File: src/rtl/parking_gate_ctrl_if.sv
`default_nettype none
`timescale 1ns/1ps
// ============================================================================
// Module  : parking_gate_ctrl_if
// Purpose : Bundles the card reader, driver buttons, bookkeeping verdict flags
//           and the gate/lamp outputs of the parking gate sequencer.
// Revision: 1.0  initial release
// ============================================================================
interface parking_gate_ctrl_if;
  // reader / driver / sensor / bookkeeping verdict inputs
  logic       card_swiped;
  logic [1:0] mode_sel;
  logic       id_valid;
  logic       id_special;
  logic       chosen_flr_full;
  logic       alternative_flr_full;
  logic       accept_alt;
  logic       reject;
  logic       car_passed;
  // sequencer outputs
  logic [1:0] mode;
  logic [1:0] action_taken;
  logic       gate_open;
  logic       alt_offer;
  logic       deny;
  logic [1:0] deny_code;
  logic       busy;

  // environment side: reader, buttons, sensor and bookkeeping stage
  modport master (
    output card_swiped, mode_sel, id_valid, id_special, chosen_flr_full,
           alternative_flr_full, accept_alt, reject, car_passed,
    input  mode, action_taken, gate_open, alt_offer, deny, deny_code, busy
  );

  // sequencer side
  modport slave (
    input  card_swiped, mode_sel, id_valid, id_special, chosen_flr_full,
           alternative_flr_full, accept_alt, reject, car_passed,
    output mode, action_taken, gate_open, alt_offer, deny, deny_code, busy
  );
endinterface
`default_nettype wire

File: src/rtl/parking_gate_ctrl.sv
`default_nettype none
`timescale 1ns/1ps
// ============================================================================
// Module  : parking_gate_ctrl
// Purpose : Gate sequencer. Latches the requested mode on a card swipe, judges
//           the bookkeeping verdict flags, issues a one-cycle action_taken
//           commit and drives the barrier, offer and deny lamps.
// Revision: 1.0  initial release
// ============================================================================
module parking_gate_ctrl #(
  parameter int OFFER_TIMEOUT = 1000,
  parameter int GATE_TIMEOUT  = 2000,
  parameter int DENY_CYCLES   = 50
) (
  input  logic              clk,
  input  logic              rst_n,
  parking_gate_ctrl_if.slave bus
);

  typedef enum logic [2:0] {
    S_IDLE  = 3'd0,
    S_EVAL  = 3'd1,
    S_OFFER = 3'd2,
    S_OPEN  = 3'd3,
    S_DENY  = 3'd4
  } state_t;

  localparam logic [1:0]  MODE_ENTER = 2'd0;
  localparam logic [1:0]  ACT_NONE   = 2'd0;
  localparam logic [1:0]  ACT_ALT    = 2'd1;
  localparam logic [1:0]  ACT_CHOSEN = 2'd2;
  localparam logic [1:0]  ACT_EXIT   = 2'd3;
  localparam logic [1:0]  CODE_ID    = 2'd1;
  localparam logic [1:0]  CODE_FULL  = 2'd2;
  localparam logic [1:0]  CODE_MODE  = 2'd3;
  // timer loads are N-1 so that the state lasts exactly N cycles
  localparam logic [15:0] OFFER_LOAD = 16'(OFFER_TIMEOUT - 1);
  localparam logic [15:0] GATE_LOAD  = 16'(GATE_TIMEOUT - 1);
  localparam logic [15:0] DENY_LOAD  = 16'(DENY_CYCLES - 1);

  state_t      state_q, state_d;
  logic [1:0]  mode_q, mode_d;
  logic [1:0]  action_q, action_d;
  logic        gate_q, gate_d;
  logic        offer_q, offer_d;
  logic        deny_q, deny_d;
  logic [1:0]  code_q, code_d;
  logic        busy_q, busy_d;
  logic [15:0] timer_q, timer_d;

  // per-cycle decision, applied to the registers below
  logic        go_open, go_offer, go_deny, go_idle;
  logic [1:0]  act_sel, code_sel;

  // Next-state and registered-output logic: the case picks a destination,
  // the trailing block sets up the outputs belonging to that destination.
  always_comb begin
    state_d  = state_q;
    mode_d   = mode_q;
    action_d = ACT_NONE;
    gate_d   = gate_q;
    offer_d  = offer_q;
    deny_d   = deny_q;
    code_d   = code_q;
    timer_d  = timer_q;
    go_open  = 1'b0;
    go_offer = 1'b0;
    go_deny  = 1'b0;
    go_idle  = 1'b0;
    act_sel  = ACT_NONE;
    code_sel = 2'd0;

    case (state_q)
      S_IDLE: begin
        if (bus.card_swiped) begin
          if (!bus.mode_sel[1]) begin
            state_d = S_EVAL;
            mode_d  = bus.mode_sel;
          end else begin
            go_deny  = 1'b1;
            code_sel = CODE_MODE;
          end
        end
      end
      S_EVAL: begin
        // flags are combinational on the mode latched one cycle earlier
        if (mode_q == MODE_ENTER) begin
          if (bus.id_special) begin
            go_open = 1'b1;
            act_sel = ACT_NONE;
          end else if (!bus.id_valid) begin
            go_deny  = 1'b1;
            code_sel = CODE_ID;
          end else if (!bus.chosen_flr_full) begin
            go_open = 1'b1;
            act_sel = ACT_CHOSEN;
          end else if (!bus.alternative_flr_full) begin
            go_offer = 1'b1;
          end else begin
            go_deny  = 1'b1;
            code_sel = CODE_FULL;
          end
        end else begin
          if (bus.id_valid) begin
            go_open = 1'b1;
            act_sel = ACT_EXIT;
          end else if (bus.id_special) begin
            go_open = 1'b1;
            act_sel = ACT_NONE;
          end else begin
            go_deny  = 1'b1;
            code_sel = CODE_ID;
          end
        end
      end
      S_OFFER: begin
        // cancel beats accept when both buttons are seen together
        if (bus.reject) begin
          go_idle = 1'b1;
        end else if (bus.accept_alt && bus.alternative_flr_full) begin
          go_deny  = 1'b1;
          code_sel = CODE_FULL;
        end else if (bus.accept_alt) begin
          go_open = 1'b1;
          act_sel = ACT_ALT;
        end else if (timer_q == 16'd0) begin
          go_idle = 1'b1;
        end else begin
          timer_d = timer_q - 16'd1;
        end
      end
      S_OPEN: begin
        if (bus.car_passed || timer_q == 16'd0) begin
          go_idle = 1'b1;
        end else begin
          timer_d = timer_q - 16'd1;
        end
      end
      S_DENY: begin
        if (timer_q == 16'd0) begin
          go_idle = 1'b1;
        end else begin
          timer_d = timer_q - 16'd1;
        end
      end
      default: go_idle = 1'b1;
    endcase

    if (go_open) begin
      state_d  = S_OPEN;
      action_d = act_sel;
      gate_d   = 1'b1;
      offer_d  = 1'b0;
      timer_d  = GATE_LOAD;
    end
    if (go_offer) begin
      state_d = S_OFFER;
      offer_d = 1'b1;
      timer_d = OFFER_LOAD;
    end
    if (go_deny) begin
      state_d = S_DENY;
      deny_d  = 1'b1;
      code_d  = code_sel;
      offer_d = 1'b0;
      timer_d = DENY_LOAD;
    end
    if (go_idle) begin
      state_d = S_IDLE;
      gate_d  = 1'b0;
      offer_d = 1'b0;
      deny_d  = 1'b0;
      code_d  = 2'd0;
      timer_d = 16'd0;
    end

    busy_d = (state_d != S_IDLE);
  end

  // State, timer and output registers; reset aborts any sequence without a commit
  always_ff @(posedge clk or negedge rst_n) begin
    if (!rst_n) begin
      state_q  <= S_IDLE;
      mode_q   <= 2'd0;
      action_q <= ACT_NONE;
      gate_q   <= 1'b0;
      offer_q  <= 1'b0;
      deny_q   <= 1'b0;
      code_q   <= 2'd0;
      busy_q   <= 1'b0;
      timer_q  <= 16'd0;
    end else begin
      state_q  <= state_d;
      mode_q   <= mode_d;
      action_q <= action_d;
      gate_q   <= gate_d;
      offer_q  <= offer_d;
      deny_q   <= deny_d;
      code_q   <= code_d;
      busy_q   <= busy_d;
      timer_q  <= timer_d;
    end
  end

  assign bus.mode         = mode_q;
  assign bus.action_taken = action_q;
  assign bus.gate_open    = gate_q;
  assign bus.alt_offer    = offer_q;
  assign bus.deny         = deny_q;
  assign bus.deny_code    = code_q;
  assign bus.busy         = busy_q;

endmodule
`default_nettype wire

File: src/flat_wrapper.sv
// flat-port wrapper written by rule: the top's interface ports become plain ports
module parking_gate_ctrl_flat 
#(
  parameter int OFFER_TIMEOUT = 1000,
  parameter int GATE_TIMEOUT  = 2000,
  parameter int DENY_CYCLES   = 50
)
  (clk, rst_n, bus_card_swiped, bus_mode_sel, bus_id_valid, bus_id_special, bus_chosen_flr_full, bus_alternative_flr_full, bus_accept_alt, bus_reject, bus_car_passed, bus_mode, bus_action_taken, bus_gate_open, bus_alt_offer, bus_deny, bus_deny_code, bus_busy);
  parking_gate_ctrl_if bus_i ();
  input  logic clk;
  input  logic rst_n;
  input wire logic [$bits(bus_i.card_swiped)-1:0] bus_card_swiped;
  input wire logic [$bits(bus_i.mode_sel)-1:0] bus_mode_sel;
  input wire logic [$bits(bus_i.id_valid)-1:0] bus_id_valid;
  input wire logic [$bits(bus_i.id_special)-1:0] bus_id_special;
  input wire logic [$bits(bus_i.chosen_flr_full)-1:0] bus_chosen_flr_full;
  input wire logic [$bits(bus_i.alternative_flr_full)-1:0] bus_alternative_flr_full;
  input wire logic [$bits(bus_i.accept_alt)-1:0] bus_accept_alt;
  input wire logic [$bits(bus_i.reject)-1:0] bus_reject;
  input wire logic [$bits(bus_i.car_passed)-1:0] bus_car_passed;
  output wire logic [$bits(bus_i.mode)-1:0] bus_mode;
  output wire logic [$bits(bus_i.action_taken)-1:0] bus_action_taken;
  output wire logic [$bits(bus_i.gate_open)-1:0] bus_gate_open;
  output wire logic [$bits(bus_i.alt_offer)-1:0] bus_alt_offer;
  output wire logic [$bits(bus_i.deny)-1:0] bus_deny;
  output wire logic [$bits(bus_i.deny_code)-1:0] bus_deny_code;
  output wire logic [$bits(bus_i.busy)-1:0] bus_busy;
  assign bus_i.card_swiped = bus_card_swiped;
  assign bus_i.mode_sel = bus_mode_sel;
  assign bus_i.id_valid = bus_id_valid;
  assign bus_i.id_special = bus_id_special;
  assign bus_i.chosen_flr_full = bus_chosen_flr_full;
  assign bus_i.alternative_flr_full = bus_alternative_flr_full;
  assign bus_i.accept_alt = bus_accept_alt;
  assign bus_i.reject = bus_reject;
  assign bus_i.car_passed = bus_car_passed;
  assign bus_mode = bus_i.mode;
  assign bus_action_taken = bus_i.action_taken;
  assign bus_gate_open = bus_i.gate_open;
  assign bus_alt_offer = bus_i.alt_offer;
  assign bus_deny = bus_i.deny;
  assign bus_deny_code = bus_i.deny_code;
  assign bus_busy = bus_i.busy;
  parking_gate_ctrl #(.OFFER_TIMEOUT(OFFER_TIMEOUT), .GATE_TIMEOUT(GATE_TIMEOUT), .DENY_CYCLES(DENY_CYCLES)) u_core (.clk(clk), .rst_n(rst_n), .bus(bus_i));
endmodule
File: config.mk
export PLATFORM = ihp-sg13g2
export DESIGN_NAME = parking_gate_ctrl_flat
export DESIGN_NICKNAME = d
export VERILOG_FILES = /design/src/rtl/parking_gate_ctrl_if.sv /design/src/rtl/parking_gate_ctrl.sv /design/src/flat_wrapper.sv
export SDC_FILE = /design/constraint.sdc
export NUM_CORES = 1
export LEC_CHECK = 0
export BUFFER_PORTS_ARGS = -buffer_cell sg13g2_buf_4
export CAP_MARGIN = 30
export CELL_PAD_IN_SITES_DETAIL_PLACEMENT = 1
export CELL_PAD_IN_SITES_GLOBAL_PLACEMENT = 1
export CORE_ASPECT_RATIO = 1.75
export CORE_MARGIN = 30
export CORE_UTILIZATION = 41
export DETAILED_ROUTE_END_ITERATION = 7
export PLACE_DENSITY = 0.82
export SLEW_MARGIN = 20
export SYNTH_ARGS = -nofsm -noshare
export SYNTH_HDL_FRONTEND = slang
export SYNTH_SLANG_ARGS = --single-unit
export TNS_END_PERCENT = 10
File: constraint.sdc
create_clock -name clk -period 1.48 [get_ports clk]
set_clock_uncertainty 0.1 [all_clocks]
set_input_delay 0.222 -clock clk [delete_from_list [all_inputs] [get_ports clk]]
set_output_delay 0.222 -clock clk [all_outputs]
set_load 0.02 [all_outputs]
==> out/metrics.cfg, run 1 <==
[setup_path]
critPathSlowestCell = dfrbpq_1
critical_path.cell_chain = nor3_2 > nand4_1 > buf_1 > or4_1 > or3_1 > xor2_1 > nor2_1
cp.arrival_ns = 1.38
crit_fanout = 3
critPathMaxStageDelay_ns = 0.21
worstPathRequired_ns = 1.44
critPathTopFamily = simple AND/OR/NAND/NOR gates
start_kind = register
critPathKind = register to register
critPathCaptureType = register
critPathBufInv = 1

[clock_network]
cts.sinks = 28
htreeDepth = 2
hold_buffers = 0
clockBufferDepth = 2
clkTransAtPathRegs_ns = 0.05
numCtsBuffers = 5
cts-root-buf = buf_4
clk_latency_ns = 0.19
tritoncts = built

[sta]
worst_pin_slew_ns = 0.2378
hold_viol_final = 0
setup_ws_ns = 0.06080
slew_violations = 0
drv_fanout = 0
slew_headroom_pct = 90.52
finalSetupViolCount = 0
finalCriticalPeriod_ns = 1.419
period_share_pct = 95.89
max_freq_ghz = 0.7046
rsz0062_at_grt = true

[synthesis]
avgSynthCellArea_sq_um = 15.65
synth_top_cell_by_area = dfrbpq_1
netlist_top_cells_count = 28 x dfrbpq_1, 20 x a21oi_1, 14 x inv_1, 14 x nor2_1, 14 x o21ai_1
synth-main-ff-cell = dfrbpq_1
seq_area_frac_synth_pct = 49.51
netlist_top_cells_area = dfrbpq_1 50%, a21oi_1 6.5%, o21ai_1 4.6%
ys_warn_count = 1
synth_nets = 189
netlist.area_leader.share_pct = 49.51
ys_types = 28
netlist_area_sq_um = 2771
ys_ff_latch = 28
syn_inst = 177
yosysMostFrequentCell = dfrbpq_1

[layout]
post-route-util_pct = 51.23
finalNetCount = 237
area_growth_pct = 20.24
antennaDiodeCount = 0
drive_gt1_share_pct = 18.39

[route]
metal4_wirelength_microns = 234
drt_iter0_drc = 84
ant_nets = 0
drt-wirelength-per-cell_microns = 27.59
wl_metal2_microns = 3849
vias = 1434
wl_metal3_microns = 2067
drc = 0
finalWirelength_microns = 6152
viasPerCell = 6.430
first_pass_iters = 4

[power_and_ir_drop]
powerDensity_nw_per_um2 = 945.6
p_leak_nw = 190.7
ir_worst_vdd_uv = 10630

[floorplanning]
dieWidth_microns = 122.1
io_pins = 22
taps = 0
start_util_pct = 42.61
die_y_microns = 168.7
die-area_sq_um = 20610
rows = 28
fp.coreArea_sq_um = 6503

[placed_design]
hpwlAfterDp_microns = 5010
globalplace.congestion = 0.5214
placement.io_buffers = 20
post-place-ws_ns = -0.04063

[global_routing]
grt_max_degree = 9
grt_first_pass_wirelength_microns = 9648
first_global_vias = 1463
grt.total_usage_pct = 4.229
antenna_found_initial = 0
grt_overflow_total = 0

[outcome]
status = completed

[run]
drv_cap = 0

[hold_path]
hp-class = primary input to register

[worst register-to-register path, stage by stage (launching register included)]
cell      delay, ns
dfrbpq_1       0.21
nor3_2         0.13
nand4_1        0.19
buf_1          0.11
or4_1          0.20
or3_1          0.17
xor2_1         0.11
nor2_1         0.07
[layer usage]
layer   up-vias  part of all wire, %  track usage (%)
Metal1      732                    -                -
Metal2      668                   63            12.76
Metal3       34                   34            4.957
Metal4        0                  3.8                0
Metal5        -                    0                0
[cell usage in the layout, fill, tap and decap left out, types with 3 or more instances in the layout]
| cell type | n |
|---|---|
| buf_2 | 4 |
| a21oi_1 | 19 |
| nor3_2 | 3 |
| dfrbpq_2 | 3 |
| nor4_1 | 4 |
| and2_1 | 3 |
| buf_4 | 25 |
| or2_1 | 5 |
| dfrbpq_1 | 25 |
| xor2_1 | 3 |
| nand2_1 | 13 |
| o21ai_1 | 14 |
| nor2b_1 | 3 |
| nand2b_1 | 11 |
| inv_1 | 14 |
| nand4_1 | 5 |
| or3_1 | 3 |
| nor2_1 | 13 |
| buf_1 | 20 |
| or4_1 | 3 |
| nor3_1 | 10 |
| a21o_1 | 3 |
| mux2_1 | 3 |
[flip-flops by register name, indices dropped and copies added (netlist names)]
name and cells:
u_core.bus.busy 1, u_core.bus.deny_code 2, u_core.bus.alt_offer 1, u_core.bus.deny 1, u_core.bus.action_taken 2, u_core.state_q 3
u_core.timer_q 16, u_core.bus.mode 1, u_core.bus.gate_open 1
[cells by family after synthesis]
logic type	count (synthesis)	synth area share (%)
other	1	0.2620
AND/OR/NAND/NOR	85	28.62
XOR/XNOR	4	2.096
buffers and inverters	17	4.126
multiplexers	3	1.965
flip-flops	28	49.51
AO/OA/AOI/OAI	39	13.42
[per-stage QoR]
step	hold slack [ns]	cells	total power, mW	area [sq um]	TNS (ns)
floorplan	0.1797	177	2.393	2771	0
global placement	0.1905	215	2.766	3179	0
detailed placement	0.1917	215	2.841	3179	-0.1781
CTS	0.1120	220	3.132	3259	0
global route	0.1043	223	3.355	3331	-0.1072
finish	0.1191	223	3.150	3331	0
[timing repair]
| action | 4_1_cts | 5_1_grt |
|---|---|---|
| endpoints found under the hold margin | 0 | 0 |
| setup buffers | 0 | 3 |
| endpoints found under the setup margin | 12 | 20 |
| pin swaps | 1 | 5 |
| resized for setup | 1 | 11 |
[report_power, final]
part	total (mW)	switching, mW	internal [mW]
clock	0.276	0.150	0.125
sequential	1.62	0.169	1.45
combinational	1.25	0.698	0.554
total	3.15	1.02	2.13
[layout make-up]
cell class	count	area (sq um)
Timing Repair Buffer	44	471.7
Tie cell	1	7.258
Inverter	14	76.20
Multi-Input combinational cell	131	1326
Clock buffer	5	72.58
Fill cell	475	3172
Sequential cell	28	1377
[worst paths after layout]
kind	startpoint	to	slack (ns)	cells after the start
max	u_core.timer_q[2]$_DFFE_PN0P_	u_core.timer_q[14]$_DFFE_PN0P_	0.06	7
min	bus_mode_sel[0]	u_core.bus.mode[0]$_DFFE_PN0P_	0.12	2
max reg2reg	u_core.timer_q[2]$_DFFE_PN0P_	u_core.timer_q[14]$_DFFE_PN0P_	0.06	7
min reg2reg	u_core.bus.deny$_DFFE_PN0P_	u_core.bus.deny$_DFFE_PN0P_	0.20	2
max in group asynchronous	rst_n	u_core.bus.alt_offer$_DFFE_PN0P_	0.84	2
min in group asynchronous	rst_n	u_core.timer_q[2]$_DFFE_PN0P_	0.14	1
Note: power is estimated with default switching activity, not from simulation.
==> run 2, diff against run 1 <==
CELL_PAD_IN_SITES_DETAIL_PLACEMENT = default   (was 1)
CELL_PAD_IN_SITES_GLOBAL_PLACEMENT = default   (was 1)
CORE_ASPECT_RATIO = default   (was 1.75)
CORE_UTILIZATION = 51   (was 41)
PLACE_DENSITY = 0.74   (was 0.82)
==> out/metrics.cfg, run 2 (synthesis results as in run 1) <==
[sta]
slew_violations = 0  ; unchanged
period_share_pct = 94.32  ; -1.6 points
worst_pin_slew_ns = 0.2241  ; -0.01371 ns
finalCriticalPeriod_ns = 1.396  ; -0.02320 ns
max_freq_ghz = 0.7163  ; +1.7%
whs_ns = 0.1015  ; -0.01755 ns
tns_ns = 0  ; unchanged
finalSetupViolCount = 0  ; unchanged
hold_viol_final = 0  ; unchanged
rsz0062_at_grt = true
drv_fanout = 0  ; unchanged
setup_ws_ns = 0.08401  ; +0.02320 ns
slew_headroom_pct = 91.06  ; +0.55 points

[layout]
drive_gt1_share_pct = 16.89  ; -1.5 points
regArea_sq_um = 1374  ; -0.26%
finalNonFillerCells = 225  ; +0.90%
largest_registers = u_core.timer_q x16, u_core.state_q x3
area_growth_pct = 20.17  ; about the same
antennaDiodeCount = 0  ; unchanged
mostFrequentLayoutCells = 27 x dfrbpq_1, 25 x buf_4, 22 x buf_1, 19 x a21oi_1
largest-register = u_core.timer_q
multiInputGateArea_sq_um = 1314  ; -0.96%
final_common_cell = dfrbpq_1
fill_cells = 278  ; -41%
largest_reg_flops = 16  ; unchanged
post-route-util_pct = 63.12  ; +12 points
finalNetCount = 239  ; +0.84%

[placed_design]
post-place-ws_ns = 0.03955  ; +0.08017 ns
hpwlAfterDp_microns = 4163  ; -17%
post-place-cells = 219  ; +1.9%
globalplace.congestion = 0.4807  ; -7.8%
placement.io_buffers = 20  ; unchanged

[clock_network]
htreeDepth = 2  ; unchanged
cts.sinks = 28  ; unchanged
clkTransAtPathRegs_ns = 0.05  ; about the same
clockBufferDepth = 2  ; unchanged
cts-root-buf = buf_4
clk_latency_ns = 0.20  ; about the same
hold_buffers = 0  ; unchanged
numCtsBuffers = 5  ; unchanged
tritoncts = built

[route]
ant_nets = 0  ; unchanged
vias = 1405  ; -2.0%
drt_iter0_drc = 80  ; -4.8%
drt-wirelength-per-cell_microns = 23.42  ; -15%
metal4_wirelength_microns = 101  ; -57%
wl_metal2_microns = 2960  ; -23%
drc = 0  ; unchanged
wl_metal3_microns = 2207  ; +6.8%
viasPerCell = 6.244  ; -2.9%
first_pass_iters = 4  ; unchanged
finalWirelength_microns = 5269  ; -14%

[run]
drv_cap = 0  ; unchanged

[power_and_ir_drop]
p_leak_nw = 140.1  ; -27%
ir_worst_vdd_uv = 7269  ; -32%
powerDensity_nw_per_um2 = 936.1  ; -1.0%

[floorplanning]
die-area_sq_um = 17880  ; -13%
rows = 19  ; -32%
io_pins = 22  ; unchanged
fp.coreArea_sq_um = 5274  ; -19%
dieWidth_microns = 133.7  ; +9.5%
die_y_microns = 133.7  ; -21%
start_util_pct = 52.53  ; +9.9 points
taps = 0  ; unchanged

[global_routing]
grt_overflow_total = 0  ; unchanged
antenna_found_initial = 0  ; unchanged
grt.total_usage_pct = 4.125  ; -0.10 points
first_global_vias = 1403  ; -4.1%
grt_max_degree = 9  ; unchanged
grt_first_pass_wirelength_microns = 8460  ; -12%

[setup_path]
critPathKind = register to register
worstPathRequired_ns = 1.46  ; +0.02 ns
start_kind = register
critPathCaptureType = register
crit_fanout = 5  ; +2
r2r_setup_slack_ns = 0.08  ; +0.02 ns
cp.arrival_ns = 1.37  ; about the same

[outcome]
status = completed

[hold_path]
hp-class = primary input to asynchronous set/reset pin

run 2: cell count changes in the layout (fill, tap and decap cells not counted):
cell	before	now
buf_1	20	22
nand2b_1	11	12
dfrbpq_2	3	1
nand2b_2	2	1
dfrbpq_1	25	27
nor4_1	4	5
nor2b_2	0	1
nor2b_1	3	2
nor4_2	2	1
run 2: power by group:
group          switching (mW)  internal [mW]
registers               0.152           1.45
logic                   0.671          0.565
clock network           0.154          0.125
total                   0.977           2.14
run 2: what timing repair did:
item,in CTS,in global routing
setup endpoints to repair,0,25
setup buffers,0,1
resized for setup,0,8
run 2: area by class of cell:
type                            count  area share, %
Clock buffer                        5          2.180
Inverter                           14          2.289
Multi-Input combinational cell    131          39.45
Sequential cell                    28          41.25
Tie cell                            1         0.2180
Timing Repair Buffer               46          14.60
run 2: routing by layer:
layer	GRT usage (%)	up-vias	part of all wire (%)
Metal2	10.87	644	56
Metal5	0	-	0
Metal3	6.172	25	42
Metal1	-	736	-
Metal4	0	0	1.9
run 2: worst paths after layout:
kind                                             endpoint                          start  depth (start not counted)
hold reg to reg               u_core.bus.deny$_DFFE_PN0P_    u_core.bus.deny$_DFFE_PN0P_                          2
setup reg to reg           u_core.timer_q[15]$_DFFE_PN0P_  u_core.timer_q[2]$_DFFE_PN0P_                          7
min in group clk           u_core.bus.mode[0]$_DFFE_PN0P_                bus_mode_sel[0]                          2
max in group asynchronous  u_core.timer_q[13]$_DFFE_PN0P_                          rst_n                          3
hold / removal              u_core.timer_q[3]$_DFFE_PN0P_                          rst_n                          1
setup / recovery           u_core.timer_q[15]$_DFFE_PN0P_  u_core.timer_q[2]$_DFFE_PN0P_                          7
run 2: per-stage QoR:
step / power [mW] / area [sq um]
finish: 3.117 / 3329
global route: 3.309 / 3329
detailed placement: 2.804 / 3208
CTS: 3.091 / 3280
global placement: 2.765 / 3208
floorplan: 2.393 / 2771
run 2: worst max-delay path, cell delays in order, from the launching register on:
cell and delay (ns):
dfrbpq_1 0.21, nor3_2 0.12, nand4_1 0.15, buf_2 0.12, or4_1 0.24, or4_1 0.19, xor2_1 0.10, nor2_1 0.05
==> run 3, diff against run 2 <==
ABC_AREA = 1   (was default)
BUFFER_PORTS_ARGS = default   (was -buffer_cell sg13g2_buf_4)
CORE_UTILIZATION = 55   (was 51)
DONT_BUFFER_PORTS = 1   (was default)
==> out/metrics.cfg, run 3 <==
[outcome]
status = complete, but fails checks
violations = setup timing

[layout]
drive_gt1_share_pct = 21.34  ; +4.5 points
antennaDiodeCount = 0  ; unchanged
final_area_sq_um = 3217  ; -3.4%
final_common_cell = nand2_1
post-route-util_pct = 66.55  ; +3.4 points
largest-register = u_core.timer_q
area_growth_pct = 14.61
finalNetCount = 250  ; +4.6%
mostFrequentLayoutCells = 41 x nand2_1, 28 x inv_1, 25 x nand3_1, 24 x buf_1, 23 x dfrbpq_1
largest_registers = u_core.timer_q x16, u_core.state_q x3
largest_reg_flops = 16  ; unchanged

[route]
first_pass_iters = 4  ; unchanged
drt-wirelength-per-cell_microns = 22.35  ; -4.6%
vias = 1399  ; -0.43%
finalWirelength_microns = 5341  ; +1.4%
viasPerCell = 5.854  ; -6.3%
drc = 0  ; unchanged
ant_nets = 0  ; unchanged
drt_iter0_drc = 64  ; -20%

[sta]
slew_violations = 0  ; unchanged
tns_ns = -0.3252  ; -0.3252 ns
finalCriticalPeriod_ns = 1.557  ; +0.1609 ns
period_share_pct = 105.2  ; +11 points
setup_ws_ns = -0.07686  ; -0.1609 ns
worst_pin_slew_ns = 0.1683  ; -0.05579 ns
drv_fanout = 0  ; unchanged
max_freq_ghz = 0.6423  ; -10%
finalSetupViolCount = 13  ; +13
slew_headroom_pct = 93.29  ; +2.2 points
rsz0062_at_grt = true
hold_viol_final = 0  ; unchanged

[synthesis]
syn_inst = 205  ; +16%
ys_ff_latch = 28  ; unchanged
netlist_top_cells_area = dfrbpq_1 49%, nand2_1 12%, nand3_1 8.1%
ys_types = 23  ; -18%
synth-main-ff-cell = dfrbpq_1
netlist.area_leader.share_pct = 48.87  ; -0.64 points
seq_area_frac_synth_pct = 48.87  ; -0.64 points
avgSynthCellArea_sq_um = 13.69  ; -13%
yosysMostFrequentCell = nand2_1
netlist_area_sq_um = 2807  ; +1.3%
synth_top_cell_by_area = dfrbpq_1
netlist_top_cells_count = 46 x nand2_1, 33 x inv_1, 28 x dfrbpq_1, 25 x nand3_1, 16 x nor2_1
synth_nets = 217  ; +15%
ys_warn_count = 1  ; unchanged

[placed_design]
placement.io_buffers = 0  ; -100%
hpwlAfterDp_microns = 3943  ; -5.3%
globalplace.congestion = 0.4823  ; +0.33%
dpl-instance-area_sq_um = 2950  ; -8.0%

[global_routing]
grt_overflow_total = 0  ; unchanged
first_global_vias = 1365  ; -2.7%
grt_first_pass_wirelength_microns = 8632  ; +2.0%
grt.total_usage_pct = 4.395  ; +0.27 points
grt_max_degree = 29  ; +20
antenna_found_initial = 0  ; unchanged

[floorplanning]
die_y_microns = 131.4  ; -1.7%
die-area_sq_um = 17280  ; -3.4%
rows = 18  ; -1
taps = 0  ; unchanged
dieWidth_microns = 131.4  ; -1.7%
fp.coreArea_sq_um = 4834  ; -8.4%
io_pins = 22  ; unchanged
start_util_pct = 58.07  ; +5.5 points

[clock_network]
clkTransAtPathRegs_ns = 0.05  ; about the same
hold_buffers = 0  ; unchanged
htreeDepth = 2  ; unchanged
numCtsBuffers = 5  ; unchanged
cts-root-buf = buf_4
clockBufferDepth = 2  ; unchanged
cts.sinks = 28  ; unchanged
clk_latency_ns = 0.20  ; about the same
tritoncts = built

[setup_path]
worstPathRequired_ns = 1.47  ; about the same
crit_fanout = 3  ; -2
critPathCaptureType = register
start_kind = register
cp.arrival_ns = 1.54  ; +0.17 ns
critPathKind = register to register

[run]
drv_cap = 0  ; unchanged

[power_and_ir_drop]
ir_worst_vdd_uv = 17700  ; +140%
powerDensity_nw_per_um2 = 987.3  ; +5.5%
p_leak_nw = 116.4  ; -17%

[hold_path]
hp-class = primary input to asynchronous set/reset pin

==> run 3: final timing paths <==
kind	slack, ns	end	start	depth (start not counted)
min in group clk	0.03	u_core.bus.mode[0]$_DFFE_PN0P_	bus_mode_sel[0]	2
max in group asynchronous	1.23	u_core.timer_q[2]$_DFFE_PN0P_	rst_n	0
max	-0.08	u_core.timer_q[14]$_DFFE_PN0P_	u_core.timer_q[0]$_DFFE_PN0P_	12
max reg2reg	-0.08	u_core.timer_q[14]$_DFFE_PN0P_	u_core.timer_q[0]$_DFFE_PN0P_	12
min	0.02	u_core.timer_q[10]$_DFFE_PN0P_	rst_n	0
min reg2reg	0.21	u_core.timer_q[6]$_DFFE_PN0P_	u_core.timer_q[6]$_DFFE_PN0P_	2
==> run 3: final cells by class <==
type / instances / area [sq um]
flip-flops and latches: 28 / 1381
repair buffers: 30 / 259.5
inverters: 34 / 199.6
clock buffers: 8 / 94.35
tie cells: 1 / 7.258
fillers: 250 / 1617
multi-input cells: 138 / 1276
==> run 3: cells by family after synthesis <==
| logic type | Yosys count | synth area share (%) |
|---|---|---|
| other | 1 | 0.2586 |
| flip-flops | 28 | 48.87 |
| buffers and inverters | 38 | 7.951 |
| AO/OA/AOI/OAI | 21 | 6.981 |
| AND/OR/NAND/NOR | 115 | 34.91 |
| XOR/XNOR | 2 | 1.034 |
==> run 3: power by group <==
part | internal (mW) | switching, mW
registers | 1.45 | 0.178
logic | 0.521 | 0.718
clock network | 0.148 | 0.158
==> run 3: worst max-delay path, cell delays in order (launching register included) <==
cell and delay (ns):
dfrbpq_2 0.19, nor2_2 0.07, nand3_1 0.12, nor3_2 0.10
nand3_1 0.12, nor3_2 0.10, buf_2 0.11, nand3b_1 0.12
nand2b_2 0.15, nor2_2 0.08, nand2_1 0.09, nand2_1 0.05
a21oi_1 0.06
==> run 3: timing repair <==
item,CTS,global route
setup buffers,11,3
gates resized for setup,12,18
pin swaps,3,8
endpoints found under the hold margin,0,0
setup endpoints to repair,24,25
==> run 3: layer usage <==
layer	wire length, microns	up-vias	track usage (%)
Metal3	2117	42	6.052
Metal4	298	0	0.2871
Metal2	2924	623	11.96
Metal1	-	734	-
Metal5	0	-	0
==> run 3: per-stage QoR <==
| stage | setup slack [ns] | hold WS [ns] | cells | power [mW] |
|---|---|---|---|---|
| floorplan | -0.03481 | 0.1794 | 205 | 2.341 |
| global placement | -0.01615 | 0.1927 | 222 | 2.665 |
| detailed placement | -0.09075 | 0.2015 | 222 | 2.706 |
| CTS | -0.07809 | 0.02156 | 241 | 3.121 |
| global route | -0.1831 | 0.008112 | 239 | 3.391 |
| finish | -0.07686 | 0.01778 | 239 | 3.176 |
